## config.mk

```make
export PLATFORM = asap7
export DESIGN_NAME = chunked_serial_adder
export DESIGN_NICKNAME = d
export VERILOG_FILES = /design/src/rtl/chunked_serial_adder.sv
export SDC_FILE = /design/constraint.sdc
export NUM_CORES = 1
export LEC_CHECK = 0
export ABC_AREA = 1
export CAP_MARGIN = 25
export CORE_MARGIN = 1.5
export CORE_UTILIZATION = 40
export CORNER = BC
export DETAILED_ROUTE_END_ITERATION = 8
export DONT_BUFFER_PORTS = 1
export GPL_ROUTABILITY_DRIVEN = 0
export HOLD_SLACK_MARGIN = 15.0
export PLACE_DENSITY = 0.67
export SLEW_MARGIN = 20
export SYNTH_ARGS = -nofsm -noshare
export SYNTH_HDL_FRONTEND = slang
export SYNTH_SLANG_ARGS = --single-unit
```

## constraint.sdc

```tcl
# times in ps, capacitances in fF
create_clock -name clk -period 630 [get_ports clk]
set_clock_uncertainty 5 [all_clocks]
set_input_delay 63 -clock clk [delete_from_list [all_inputs] [get_ports clk]]
set_output_delay 63 -clock clk [all_outputs]
set_load 2 [all_outputs]
```

## src/rtl/chunked_serial_adder.sv

```systemverilog
// chunked_serial_adder
//   Multi-cycle WIDTH-bit adder/subtractor. It accepts a and b with a
//   start/done handshake. Each clock it processes one CHUNK-bit slice, least
//   significant slice first, on a narrow ripple datapath. The carry between
//   slices is held in a register. Subtraction is a + ~b + ~cin, so in sub mode
//   cout is the no-borrow flag.
// Ports
//   clk, rst_n      clock, asynchronous active-low reset
//   start           request; accepted only in IDLE or DONE
//   sub             0: a + b + cin, 1: a - b - cin (captured on accept)
//   a, b, cin       operands, captured on accept
//   busy            high while slices are being processed
//   done            one-cycle pulse; sum/cout/ovf valid from here to next accept
//   sum, cout, ovf  result, carry out of MSB, signed overflow

// One bit of the ripple chain; CHUNK of these form the per-slice adder.
module chunked_serial_adder_fa (
  input  logic x,
  input  logic y,
  input  logic ci,
  output logic s,
  output logic co
);
  assign s  = x ^ y ^ ci;
  assign co = (x & y) | (ci & (x ^ y));
endmodule

module chunked_serial_adder #(
  parameter int WIDTH = 32,
  parameter int CHUNK = 8
) (
  input  logic             clk,
  input  logic             rst_n,
  input  logic             start,
  input  logic             sub,
  input  logic [WIDTH-1:0] a,
  input  logic [WIDTH-1:0] b,
  input  logic             cin,
  output logic             busy,
  output logic             done,
  output logic [WIDTH-1:0] sum,
  output logic             cout,
  output logic             ovf
);
  localparam int NCHUNK = WIDTH / CHUNK;
  localparam int IDXW   = (NCHUNK > 1) ? $clog2(NCHUNK) : 1;
  localparam logic [IDXW-1:0] LAST = IDXW'(NCHUNK - 1);

  if (CHUNK < 1 || CHUNK > WIDTH || (WIDTH % CHUNK) != 0) begin : g_bad_param
    $error("chunked_serial_adder: WIDTH must be a nonzero multiple of CHUNK");
  end

  typedef enum logic [1:0] {IDLE, RUN, DONE} state_t;

  // Captured operands. b is stored already inverted for subtract, so the
  // datapath is always a plain add.
  typedef struct packed {
    logic [WIDTH-1:0] a;
    logic [WIDTH-1:0] b;
    logic             carry;
  } opnd_t;

  state_t          state, state_nx;
  opnd_t           op_q;
  logic [IDXW-1:0] idx;
  logic            accept, last;

  logic [CHUNK-1:0] a_ch, b_ch, res;
  logic [CHUNK:0]   rc;   // ripple carries; rc[CHUNK-1] is the carry into the MSB on the last slice

  assign accept = start && (state == IDLE || state == DONE);
  assign last   = (idx == LAST);
  assign busy   = (state == RUN);
  assign done   = (state == DONE);

  assign a_ch  = op_q.a[int'(idx)*CHUNK +: CHUNK];
  assign b_ch  = op_q.b[int'(idx)*CHUNK +: CHUNK];
  assign rc[0] = op_q.carry;

  for (genvar i = 0; i < CHUNK; i++) begin : g_bit
    chunked_serial_adder_fa u_fa (
      .x  (a_ch[i]),
      .y  (b_ch[i]),
      .ci (rc[i]),
      .s  (res[i]),
      .co (rc[i+1])
    );
  end

  always_comb begin
    state_nx = state;
    case (state)
      IDLE:    if (start) state_nx = RUN;
      RUN:     if (last)  state_nx = DONE;
      DONE:    state_nx = start ? RUN : IDLE;
      default: state_nx = IDLE;
    endcase
  end

  always_ff @(posedge clk or negedge rst_n) begin
    if (!rst_n) begin
      state <= IDLE;
      idx   <= '0;
      op_q  <= '0;
      sum   <= '0;
      cout  <= 1'b0;
      ovf   <= 1'b0;
    end else begin
      state <= state_nx;
      if (accept) begin
        op_q.a     <= a;
        op_q.b     <= sub ? ~b : b;
        op_q.carry <= sub ^ cin;
        idx        <= '0;
      end else if (state == RUN) begin
        sum[int'(idx)*CHUNK +: CHUNK] <= res;
        op_q.carry <= rc[CHUNK];
        idx        <= last ? '0 : idx + IDXW'(1);
        if (last) begin
          cout <= rc[CHUNK];
          ovf  <= rc[CHUNK] ^ rc[CHUNK-1];
        end
      end
    end
  end
endmodule

```

==> run summary, run 1 <==
Ports: 105
status: complete, no violations
routed len/inst: 1.99 µm
share of cells above drive strength 1: 0.157
Worst Tran Pin Value: 226 ps
Final Power: 1.56 mW
Synth Warn #: 1
reg2reg start: idx[1]
Sink Count: 103
layout overhead on the synthesized area: 12.0%
total leakage power: 45.4 nW
Post-Route Utilization: 0.455
Pins Over Slew Limit: 0
PnR worst setup slack: 130 ps
Die X: 17.7 µm
Starting Density: 0.406
hold path depth: 2
worst reg-to-reg setup slack: 130 ps
Iteration-0 DRC Markers: 120
Clk Latency, worst-skew pair: 51 ps
postcts setup bufs: 0
CP arrival: 531 ps
number of fill cells: 1051
largest net degree at the start of global routing: 104
final WL: 1.67 mm
Power Dens Cells: 16000 nW/µm²
core area: 214 µm²
final-stage net count: 805
WP data required: 661 ps
Routed Antenna Nets: 0
Max Clock Freq: 2000 MHz
dpl hpwl: 1.29 mm
Site Rows: 54
CTS max path bufs: 2
Place WS: 133 ps
period utilization: 0.794
most common cell after layout, fill and taps aside: NOR2x1
flops & latches, synth: 103
Seq/Total Area, Yosys: 0.449
root buffer cell: BUFx4
CTS tree: built
Syn Inst Count: 596
relative slew slack: 0.293
setup violators final: 0
Hold Crit Class: in2reg
reg-to-reg critical path endpoint: sum[23]
Critical Path Start Type: flip-flop
Min-Delay Endpoint: op_q[55]
clk slew on worst S/H paths: 22 ps
area of the mapped netlist: 87.0 µm²
most frequent cells in the layout: 141 x NOR2x1, 103 x DFFASRHQNx1, 103 x TIEHIx1
DR DRC count: 0
Yosys cell types: 23
Pre-antenna DRT Iters: 3
VDD IR-drop max: 5.67 mV
grt total ovfl: 0
worst-path fanout max: 17
I/O Buffers: 0
number of global-route vias before repair: 4999
via count: 5212
DIE HEIGHT: 17.7 µm
Final Hold Vio Count: 0
CTS H-tree lvls: 3
RSZ-0062 raised after global routing: false
maxcap violations: 0
Placed Area: 92.5 µm²
Vias/cell: 6.20
syn_area_per_cell: 0.146 µm²
Ant. Diodes: 0
Tmin final: 500 ps
R2R depth: 22
die area: 315 µm²
Sum Neg Setup Slack: 0 ps
Hold Startpoint: a[22]
WS Path Type: reg2reg
Tot GR Track Use: 0.0649
total CTS buffers: 9
cell area after layout: 97.5 µm²
CP Capture Type: flip-flop
first-pass GRT wire length: 2.63 mm
-- power by group --
group	switching (mW)	total, mW	internal [mW]
clock network	0.0814	0.138	0.0561
registers	0.0916	0.507	0.416
logic	0.601	0.915	0.314
total	0.774	1.56	0.785
-- state kept, by name (all words and copies together), names as in the netlist --
name / count
sum: 32
ovf: 1
op_q: 65
cout: 1
idx: 2
state: 2
-- metal layers --
layer | track usage | routed length (µm) | vias to the layer above
M7 | 0 | 0 | -
M5 | 0.0186 | 60 | 0
M4 | 0.0345 | 179 | 58
M2 | 0.138 | 620 | 2877
M1 | - | - | 1982
M6 | 0 | 0 | 0
M3 | 0.127 | 810 | 295
-- final cells by class --
cell class / count / area [µm²] / share of cell area
flip-flops and latches: 103 / 39.0 / 0.401
inverters: 62 / 2.78 / 0.0286
clock buffers: 11 / 1.33 / 0.0136
multi-input cells: 397 / 41.9 / 0.429
well taps: 108 / 3.15 / 0.0323
tie cells: 103 / 4.51 / 0.0462
clock inverters: 4 / 0.335 / 0.00344
repair buffers: 52 / 4.48 / 0.0459
-- cell families (layout without fill, tap and decap cells) --
kind of cell / count (synthesis) / count (layout) / synth area share
and+or+nand+nor: 242 / 242 / 0.270
AOI/OAI and AO/OA: 113 / 113 / 0.130
adders and majority gates: 8 / 8 / 0.0188
other: 1 / 103 / 0.000503
xor gates and xnor gates: 34 / 34 / 0.0627
DFF: 103 / 103 / 0.449
buffers and inverters: 95 / 129 / 0.0695
-- worst max-delay path: stages (launching register included) --
cell         delay (ps)
DFFASRHQNx1          48
BUFx3                38
NOR2x2               39
INVx1                42
NOR2x1               15
NOR2x1               11
NAND2x1              11
FAx1                 18
INVx1                13
FAx1                 17
INVx1                12
FAx1                 16
INVx1                13
FAx1                 17
INVx1                12
FAx1                 16
INVx1                12
FAx1                 23
INVx1                15
FAx1                 38
INVx1                24
NAND3x1              11
NAND2x1              15
-- cell usage after synthesis (all sizes together) --
library cell,instances,area (µm²)
NOR2,144,12.8
DFFASRHQN,103,39.0
AO21,65,5.69
NAND2,64,5.77
INV,62,2.77
OAI21,39,4.55
BUF,33,3.28
XOR2,33,5.29
NAND3,27,4.33
AOI21,9,1.05
FA,8,1.63
AND2,4,0.350
AND3,3,0.262
TIEHI,1,0.0437
XNOR2,1,0.160
-- stage by stage --
step / cells / hold slack [ps]
CTS: 831 / 16.0
finish: 840 / 18.5
global placement: 779 / 33.7
global route: 840 / 15.2
detailed placement: 781 / 33.7
floorplan: 698 / 31.9
-- worst max-delay path by stage --
stage	start	end	slack [ps]	depth (start not counted)
2_1_floorplan	idx[0]	sum[7]	186	23
3_3_place_gp	idx[1]	sum[15]	142	22
3_5_place_dp	idx[1]	sum[15]	133	22
4_1_cts	idx[1]	sum[23]	128	22
5_1_grt	idx[1]	sum[15]	104	22
6_report	idx[1]	sum[23]	130	22
-- what timing repair did --
item | in CTS | in global routing
hold endpoints to repair | 135 | 22
hold buffers | 35 | 9
endpoints found under the setup margin | 0 | 0
Power figures use the tool's default switching activity.
==> run 2, diff against run 1 <==
Settings changed: PLACE_DENSITY 0.67 to 0.69.
Clock period 630 ps to 435 ps, I/O delays scaled along.
==> run 2 against run 1 <==
Against the previous run:
- die area stayed put
- largest power group unchanged
- register-to-register slack worse by 120 ps
- clock power is 40% higher
- combinational power is 61% higher
- largest cell class unchanged
- maximum frequency is 16% higher
- critical path depth stayed put
- clock-buffer cell count is 1 higher
- hold slack worse by 3.6 ps
- utilization is 4.7 points higher
- cell count is 17% higher
==> run summary, run 2 (synthesized netlist as in run 1, its figures left out) <==
clk slew on worst S/H paths: 22 ps (about the same)
DR DRC count: 0 (unchanged)
final-stage net count: 944 (was 805)
WS Path Type: reg2reg (unchanged)
clock power share: 0.081 (was 0.088)
Ports: 105 (unchanged)
core area: 214 µm² (unchanged)
root buffer cell: BUFx4 (unchanged)
period utilization: 0.988 (was 0.794)
routed len/inst: 1.88 µm (was 1.99 µm)
final WL: 1.84 mm (was 1.67 mm)
largest registers: op_q: 65 flops, sum: 32 flops (unchanged)
Comb pwr share: 0.613 (was 0.587)
Iteration-0 DRC Markers: 154 (was 120)
Critical Path Start Type: flip-flop (unchanged)
Routed Antenna Nets: 0 (unchanged)
hold_ws: 14.8 ps (was 18.5 ps)
largest net degree at the start of global routing: 81 (was 104)
CP arrival: 460 ps (was 531 ps)
Power Dens Cells: 22300 nW/µm² (was 16000 nW/µm²)
Final Hold Vio Count: 0 (unchanged)
Vias/cell: 6.01 (was 6.20)
layout overhead on the synthesized area: 23.7% (was 12.0%)
Site Rows: 54 (unchanged)
Max Clock Freq: 2330 MHz (was 2000 MHz)
max reg flops: 65 (unchanged)
total leakage power: 51.6 nW (was 45.4 nW)
most common cell after layout, fill and taps aside: BUFx2 (was NOR2x1)
I/O Buffers: 0 (unchanged)
Hold Crit Class: in2async (was in2reg)
WP data required: 466 ps (was 661 ps)
VDD IR-drop max: 10.4 mV (was 5.67 mV)
die area: 315 µm² (unchanged)
Place WS: -3.65 ps (was 133 ps)
area of the multi-input gates: 42.0 µm² (was 41.9 µm²)
DIE HEIGHT: 17.7 µm (unchanged)
dpl hpwl: 1.30 mm (was 1.29 mm)
status: complete, no violations (unchanged)
critical path, cell by cell: BUFx6f, BUFx6f, INVx2, NOR2x1, OAI21x1, NAND2x1, FAx1, INVx1, FAx1, INVx1, FAx1, INVx1, FAx1, INVx1, FAx1, INVx1, FAx1, INVx1, FAx1, INVx1, NAND3x1, NAND2x1 (was BUFx3, NOR2x2, INVx1, NOR2x1, NOR2x1, NAND2x1, FAx1, INVx1, FAx1, INVx1, FAx1, INVx1, FAx1, INVx1, FAx1, INVx1, FAx1, INVx1, FAx1, INVx1, NAND3x1, NAND2x1)
Sum Neg Setup Slack: 0 ps (unchanged)
Register Area: 39.0 µm² (unchanged)
Ant. Diodes: 0 (unchanged)
CP peak stage delay: 49 ps (was 48 ps)
RSZ-0062 raised after global routing: true (was false)
share of cells above drive strength 1: 0.295 (was 0.157)
maxcap violations: 0 (unchanged)
CTS H-tree lvls: 3 (unchanged)
Seq pwr share: 0.306 (was 0.325)
number of fill cells: 1041 (was 1051)
Net Switching: 1.17 mW (was 0.774 mW)
internal power: 1.23 mW (was 0.785 mW)
via count: 5889 (was 5212)
Final Power: 2.40 mW (was 1.56 mW)
Sink Count: 103 (unchanged)
Tot GR Track Use: 0.0711 (was 0.0649)
total CTS buffers: 9 (unchanged)
non-filler cells, final: 980 (was 840)
Pins Over Slew Limit: 0 (unchanged)
placed cell count: 790 (was 781)
sw frac: 0.489 (was 0.497)
Biggest register: op_q (unchanged)
Slowest-stage cell, CP: DFFASRHQNx1 (unchanged)
Pre-antenna DRT Iters: 4 (was 3)
grt total ovfl: 0 (unchanged)
CP Capture Type: flip-flop (unchanged)
Worst Tran Pin Value: 169 ps (was 226 ps)
relative slew slack: 0.472 (was 0.293)
number of global-route vias before repair: 5795 (was 4999)
CTS tree: built (unchanged)
CTS max path bufs: 2 (unchanged)
worst-path fanout max: 16 (was 17)
first-pass GRT wire length: 2.92 mm (was 2.63 mm)
PnR worst setup slack: 5.25 ps (was 130 ps)
Tmin final: 430 ps (was 500 ps)
Starting Density: 0.406 (unchanged)
setup violators final: 0 (unchanged)
most frequent cells in the layout: 168 x BUFx2, 140 x NOR2x1, 103 x DFFASRHQNx1, 103 x TIEHIx1, 65 x AO21x1 (was 141 x NOR2x1, 103 x DFFASRHQNx1, 103 x TIEHIx1)
Die X: 17.7 µm (unchanged)
Clk Latency, worst-skew pair: 52 ps (was 51 ps)
[run 2: cell types whose count changed in the layout (fill, tap and decap cells not counted), sizes merged]
| cell | before | now |
|---|---|---|
| BUF | 63 | 203 |
[run 2: final timing paths]
check                      slack (ps)  startpoint      end  cells past startpoint
max                                 5      idx[0]  sum[23]                     22
min                                15       rst_n   sum[1]                      3
max reg2reg                         5      idx[0]  sum[23]                     22
min reg2reg                        33        cout     cout                      1
max in group asynchronous         348       rst_n  sum[23]                      4
min in group clk                   20         sub  op_q[7]                      3
[run 2: power groups by stage]
stage | combinational [mW] | clock [mW] | sequential [mW]
after floorplan | 1.23 | 0 | 0.726
after global routing | 1.54 | 0.205 | 0.745
final | 1.47 | 0.193 | 0.735
after detailed placement | 1.34 | 0 | 0.750
after CTS | 1.46 | 0.196 | 0.736
after global placement | 1.32 | 0 | 0.749
[run 2: metrics by stage]
stage / utilization / area (µm²)
after floorplan: - / 91.7
after global placement: 0.434 / 93.0
after detailed placement: 0.434 / 93.0
after CTS: 0.499 / 107
after global routing: 0.503 / 108
final: 0.503 / 108
[run 2: final cells by class]
cell class,count,share of cell area
Multi-Input combinational cell,397,0.390
Sequential cell,103,0.363
Timing Repair Buffer,191,0.135
Clock buffer,12,0.0115
Tap cell,108,0.0293
Inverter,62,0.0259
Tie cell,103,0.0419
Clock inverter,4,0.00339
[run 2: layer usage]
layer,up-vias,global-route usage,wire [µm]
M7,-,0,0
M6,0,0,0
M5,2,0.0202,63
M4,54,0.0227,164
M3,319,0.149,941
M2,3252,0.155,675
M1,2262,-,-
[run 2: timing repair]
item                                   4_1_cts  5_1_grt
pin swaps                                    2        2
setup buffers                                3        4
setup endpoints to repair                    4        4
endpoints found under the hold margin      169        4
hold buffers                               163        4
[run 2: worst max-delay path: cells and delay by family, from the launching register on]
family                   cells  cell delay (ps)
buffers and inverters       10              154
adder cells (fa/ha/maj)      7              142
flip-flops                   1               49
AND/OR/NAND/NOR              4               46
AO/OA/AOI/OAI                1               11
==> run 3, diff against run 2 <==
--- a/config.mk
+++ b/config.mk
@@ -15,5 +15,6 @@
 export GPL_ROUTABILITY_DRIVEN = 0
 export HOLD_SLACK_MARGIN = 15.0
-export PLACE_DENSITY = 0.69
+export PLACE_DENSITY = 0.67
+export SKIP_LAST_GASP = 1
 export SLEW_MARGIN = 20
 export SYNTH_ARGS = -nofsm -noshare
==> constraint.sdc (replaced) <==
# times in ps, capacitances in fF
create_clock -name clk -period 420 [get_ports clk]
set_clock_uncertainty 5 [all_clocks]
set_input_delay 63 -clock clk [delete_from_list [all_inputs] [get_ports clk]]
set_output_delay 63 -clock clk [all_outputs]
set_load 2 [all_outputs]
==> run 3 against run 2 <==
Against the previous run:
- the run now ends with negative setup slack unresolved
- utilization fell by 3.8 points
- combinational power barely moved
- clock power rose by 14%
- power rose by 1.2%
- sequential cell count did not move
- cell count fell by 12%
- first-iteration DRC count fell by 33%
- via count fell by 9.5%
- largest cell class unchanged
==> run summary, run 3 (synthesized netlist as in run 1, its figures left out) <==
placed cell count: 794 (was 790)
reg-to-reg critical path endpoint: sum[23] (unchanged)
DIE HEIGHT: 17.7 µm (unchanged)
Ant. Diodes: 0 (unchanged)
worst reg-to-reg setup slack: -3 ps (was 5 ps)
die area: 315 µm² (unchanged)
CP Capture Type: flip-flop (unchanged)
Power Dens Cells: 24400 nW/µm² (was 22300 nW/µm²)
VDD IR-drop max: 9.12 mV (was 10.4 mV)
most frequent cells in the layout: 140 x NOR2x1, 103 x DFFASRHQNx1, 103 x TIEHIx1 (was 168 x BUFx2, 140 x NOR2x1, 103 x DFFASRHQNx1, 103 x TIEHIx1, 65 x AO21x1)
failing checks: negative setup slack
Tmin final: 423 ps (was 430 ps)
final-stage net count: 824 (was 944)
WS Path Type: reg2reg (unchanged)
Hold Crit Class: in2reg (was in2async)
layout overhead on the synthesized area: 14.4% (was 23.7%)
root buffer cell: BUFx4 (unchanged)
number of global-route vias before repair: 4944 (was 5795)
max reg flops: 65 (unchanged)
Pins Over Slew Limit: 0 (unchanged)
maxcap violations: 0 (unchanged)
Vias/cell: 6.20 (was 6.01)
status: finished with violations (was complete, no violations)
total leakage power: 47.5 nW (was 51.6 nW)
CTS max path bufs: 2 (unchanged)
most common cell after layout, fill and taps aside: NOR2x1 (was BUFx2)
Max Clock Freq: 2360 MHz (was 2330 MHz)
largest net degree at the start of global routing: 104 (was 81)
via count: 5332 (was 5889)
Site Rows: 54 (unchanged)
Die X: 17.7 µm (unchanged)
non-filler cells, final: 860 (was 980)
PnR worst setup slack: -3.23 ps (was 5.25 ps)
Routed Antenna Nets: 0 (unchanged)
CP arrival: 453 ps (was 460 ps)
Hold Startpoint: start
Biggest register: op_q (unchanged)
Starting Density: 0.406 (unchanged)
Sum Neg Setup Slack: -10.6 ps (was 0 ps)
Place WS: -1.10 ps (was -3.65 ps)
hold path depth: 2
routed len/inst: 1.99 µm (was 1.88 µm)
Worst Tran Pin Value: 234 ps (was 169 ps)
number of fill cells: 1058 (was 1041)
Sink Count: 103 (unchanged)
Min-Delay Endpoint: op_q[33]
hold_ws: 17.5 ps (was 14.8 ps)
Critical Path Start Type: flip-flop (unchanged)
Clk Latency, worst-skew pair: 51 ps (was 52 ps)
CTS H-tree lvls: 3 (unchanged)
WP data required: 450 ps (was 466 ps)
Iteration-0 DRC Markers: 103 (was 154)
worst-path fanout max: 5 (was 16)
clk slew on worst S/H paths: 21 ps (was 22 ps)
final WL: 1.71 mm (was 1.84 mm)
grt total ovfl: 0 (unchanged)
share of cells above drive strength 1: 0.184 (was 0.295)
largest registers: op_q: 65 flops, sum: 32 flops (unchanged)
relative slew slack: 0.268 (was 0.472)
Final Hold Vio Count: 0 (unchanged)
period utilization: 1.01 (was 0.988)
CTS tree: built (unchanged)
Ports: 105 (unchanged)
Tot GR Track Use: 0.0654 (was 0.0711)
RSZ-0062 raised after global routing: true (unchanged)
reg2reg start: idx[0] (unchanged)
total CTS buffers: 9 (unchanged)
DR DRC count: 0 (unchanged)
Final Power: 2.43 mW (was 2.40 mW)
first-pass GRT wire length: 2.64 mm (was 2.92 mm)
setup violators final: 4 (was 0)
core area: 214 µm² (unchanged)
dpl hpwl: 1.30 mm (about the same)
Pre-antenna DRT Iters: 2 (was 4)
I/O Buffers: 0 (unchanged)
R2R depth: 22 (unchanged)
-- run 3: critical path, cell delays in order, from the launching register on --
cell and delay, ps:
DFFASRHQNx1 48, BUFx6f 20, AND2x4 17, NAND2x1 9, NAND2x1 8, NOR2x1 12
FAx1 20, FAx1 20, INVx1 12, FAx1 17, INVx1 12, FAx1 17
INVx1 13, FAx1 17, INVx1 12, FAx1 17, INVx1 13, FAx1 21
INVx1 13, FAx1 37, INVx1 24, NAND3x1 11, NAND2x1 11
-- run 3: how the worst max path moves through the flow --
| stage | endpoint | slack, ps | depth (start not counted) | startpoint |
|---|---|---|---|---|
| floorplan | sum[23] | -10 | 23 | idx[0] |
| global placement | sum[15] | 3 | 22 | idx[0] |
| detailed placement | sum[15] | -1 | 22 | idx[0] |
| CTS | sum[23] | -5 | 22 | idx[0] |
| global route | sum[23] | -22 | 22 | idx[0] |
| finish | sum[23] | -3 | 22 | idx[0] |
-- run 3: power by group --
group | total [mW] | leakage (nW) | internal (mW) | switching [mW]
registers | 0.757 | 11.8 | 0.623 | 0.134
logic | 1.45 | 34.2 | 0.517 | 0.933
clock network | 0.220 | 1.47 | 0.0970 | 0.123
total | 2.43 | 47.5 | 1.24 | 1.19
-- run 3: what timing repair did --
| item | CTS | global route |
|---|---|---|
| pin swaps | 9 | 3 |
| hold buffers | 32 | 13 |
| endpoints found under the hold margin | 133 | 13 |
| setup buffers | 3 | 2 |
| endpoints found under the setup margin | 4 | 6 |
-- run 3: layer usage --
layer | share of wire | GRT usage | wire (µm)
M7 | 0 | 0 | 0
M6 | 0 | 0 | 0
M5 | 0.036 | 0.0188 | 62
M4 | 0.13 | 0.0365 | 221
M3 | 0.47 | 0.125 | 809
M2 | 0.36 | 0.142 | 618
-- run 3: through the flow --
step | area [µm²] | util
after global routing | 99.5 | 0.465
after floorplan | 92.0 | -
after detailed placement | 93.9 | 0.438
after CTS | 98.4 | 0.459
after global placement | 93.9 | 0.438
final | 99.5 | 0.465
-- run 3: final cells by class --
type                            count  area [µm²]  share of cell area
Clock buffer                       13        1.57              0.0158
Clock inverter                      3       0.277             0.00278
Inverter                           62        2.81              0.0283
Multi-Input combinational cell    397        42.1               0.423
Sequential cell                   103        39.0               0.392
Tap cell                          108        3.15              0.0316
Tie cell                          103        4.51              0.0453
Timing Repair Buffer               71        6.07              0.0609
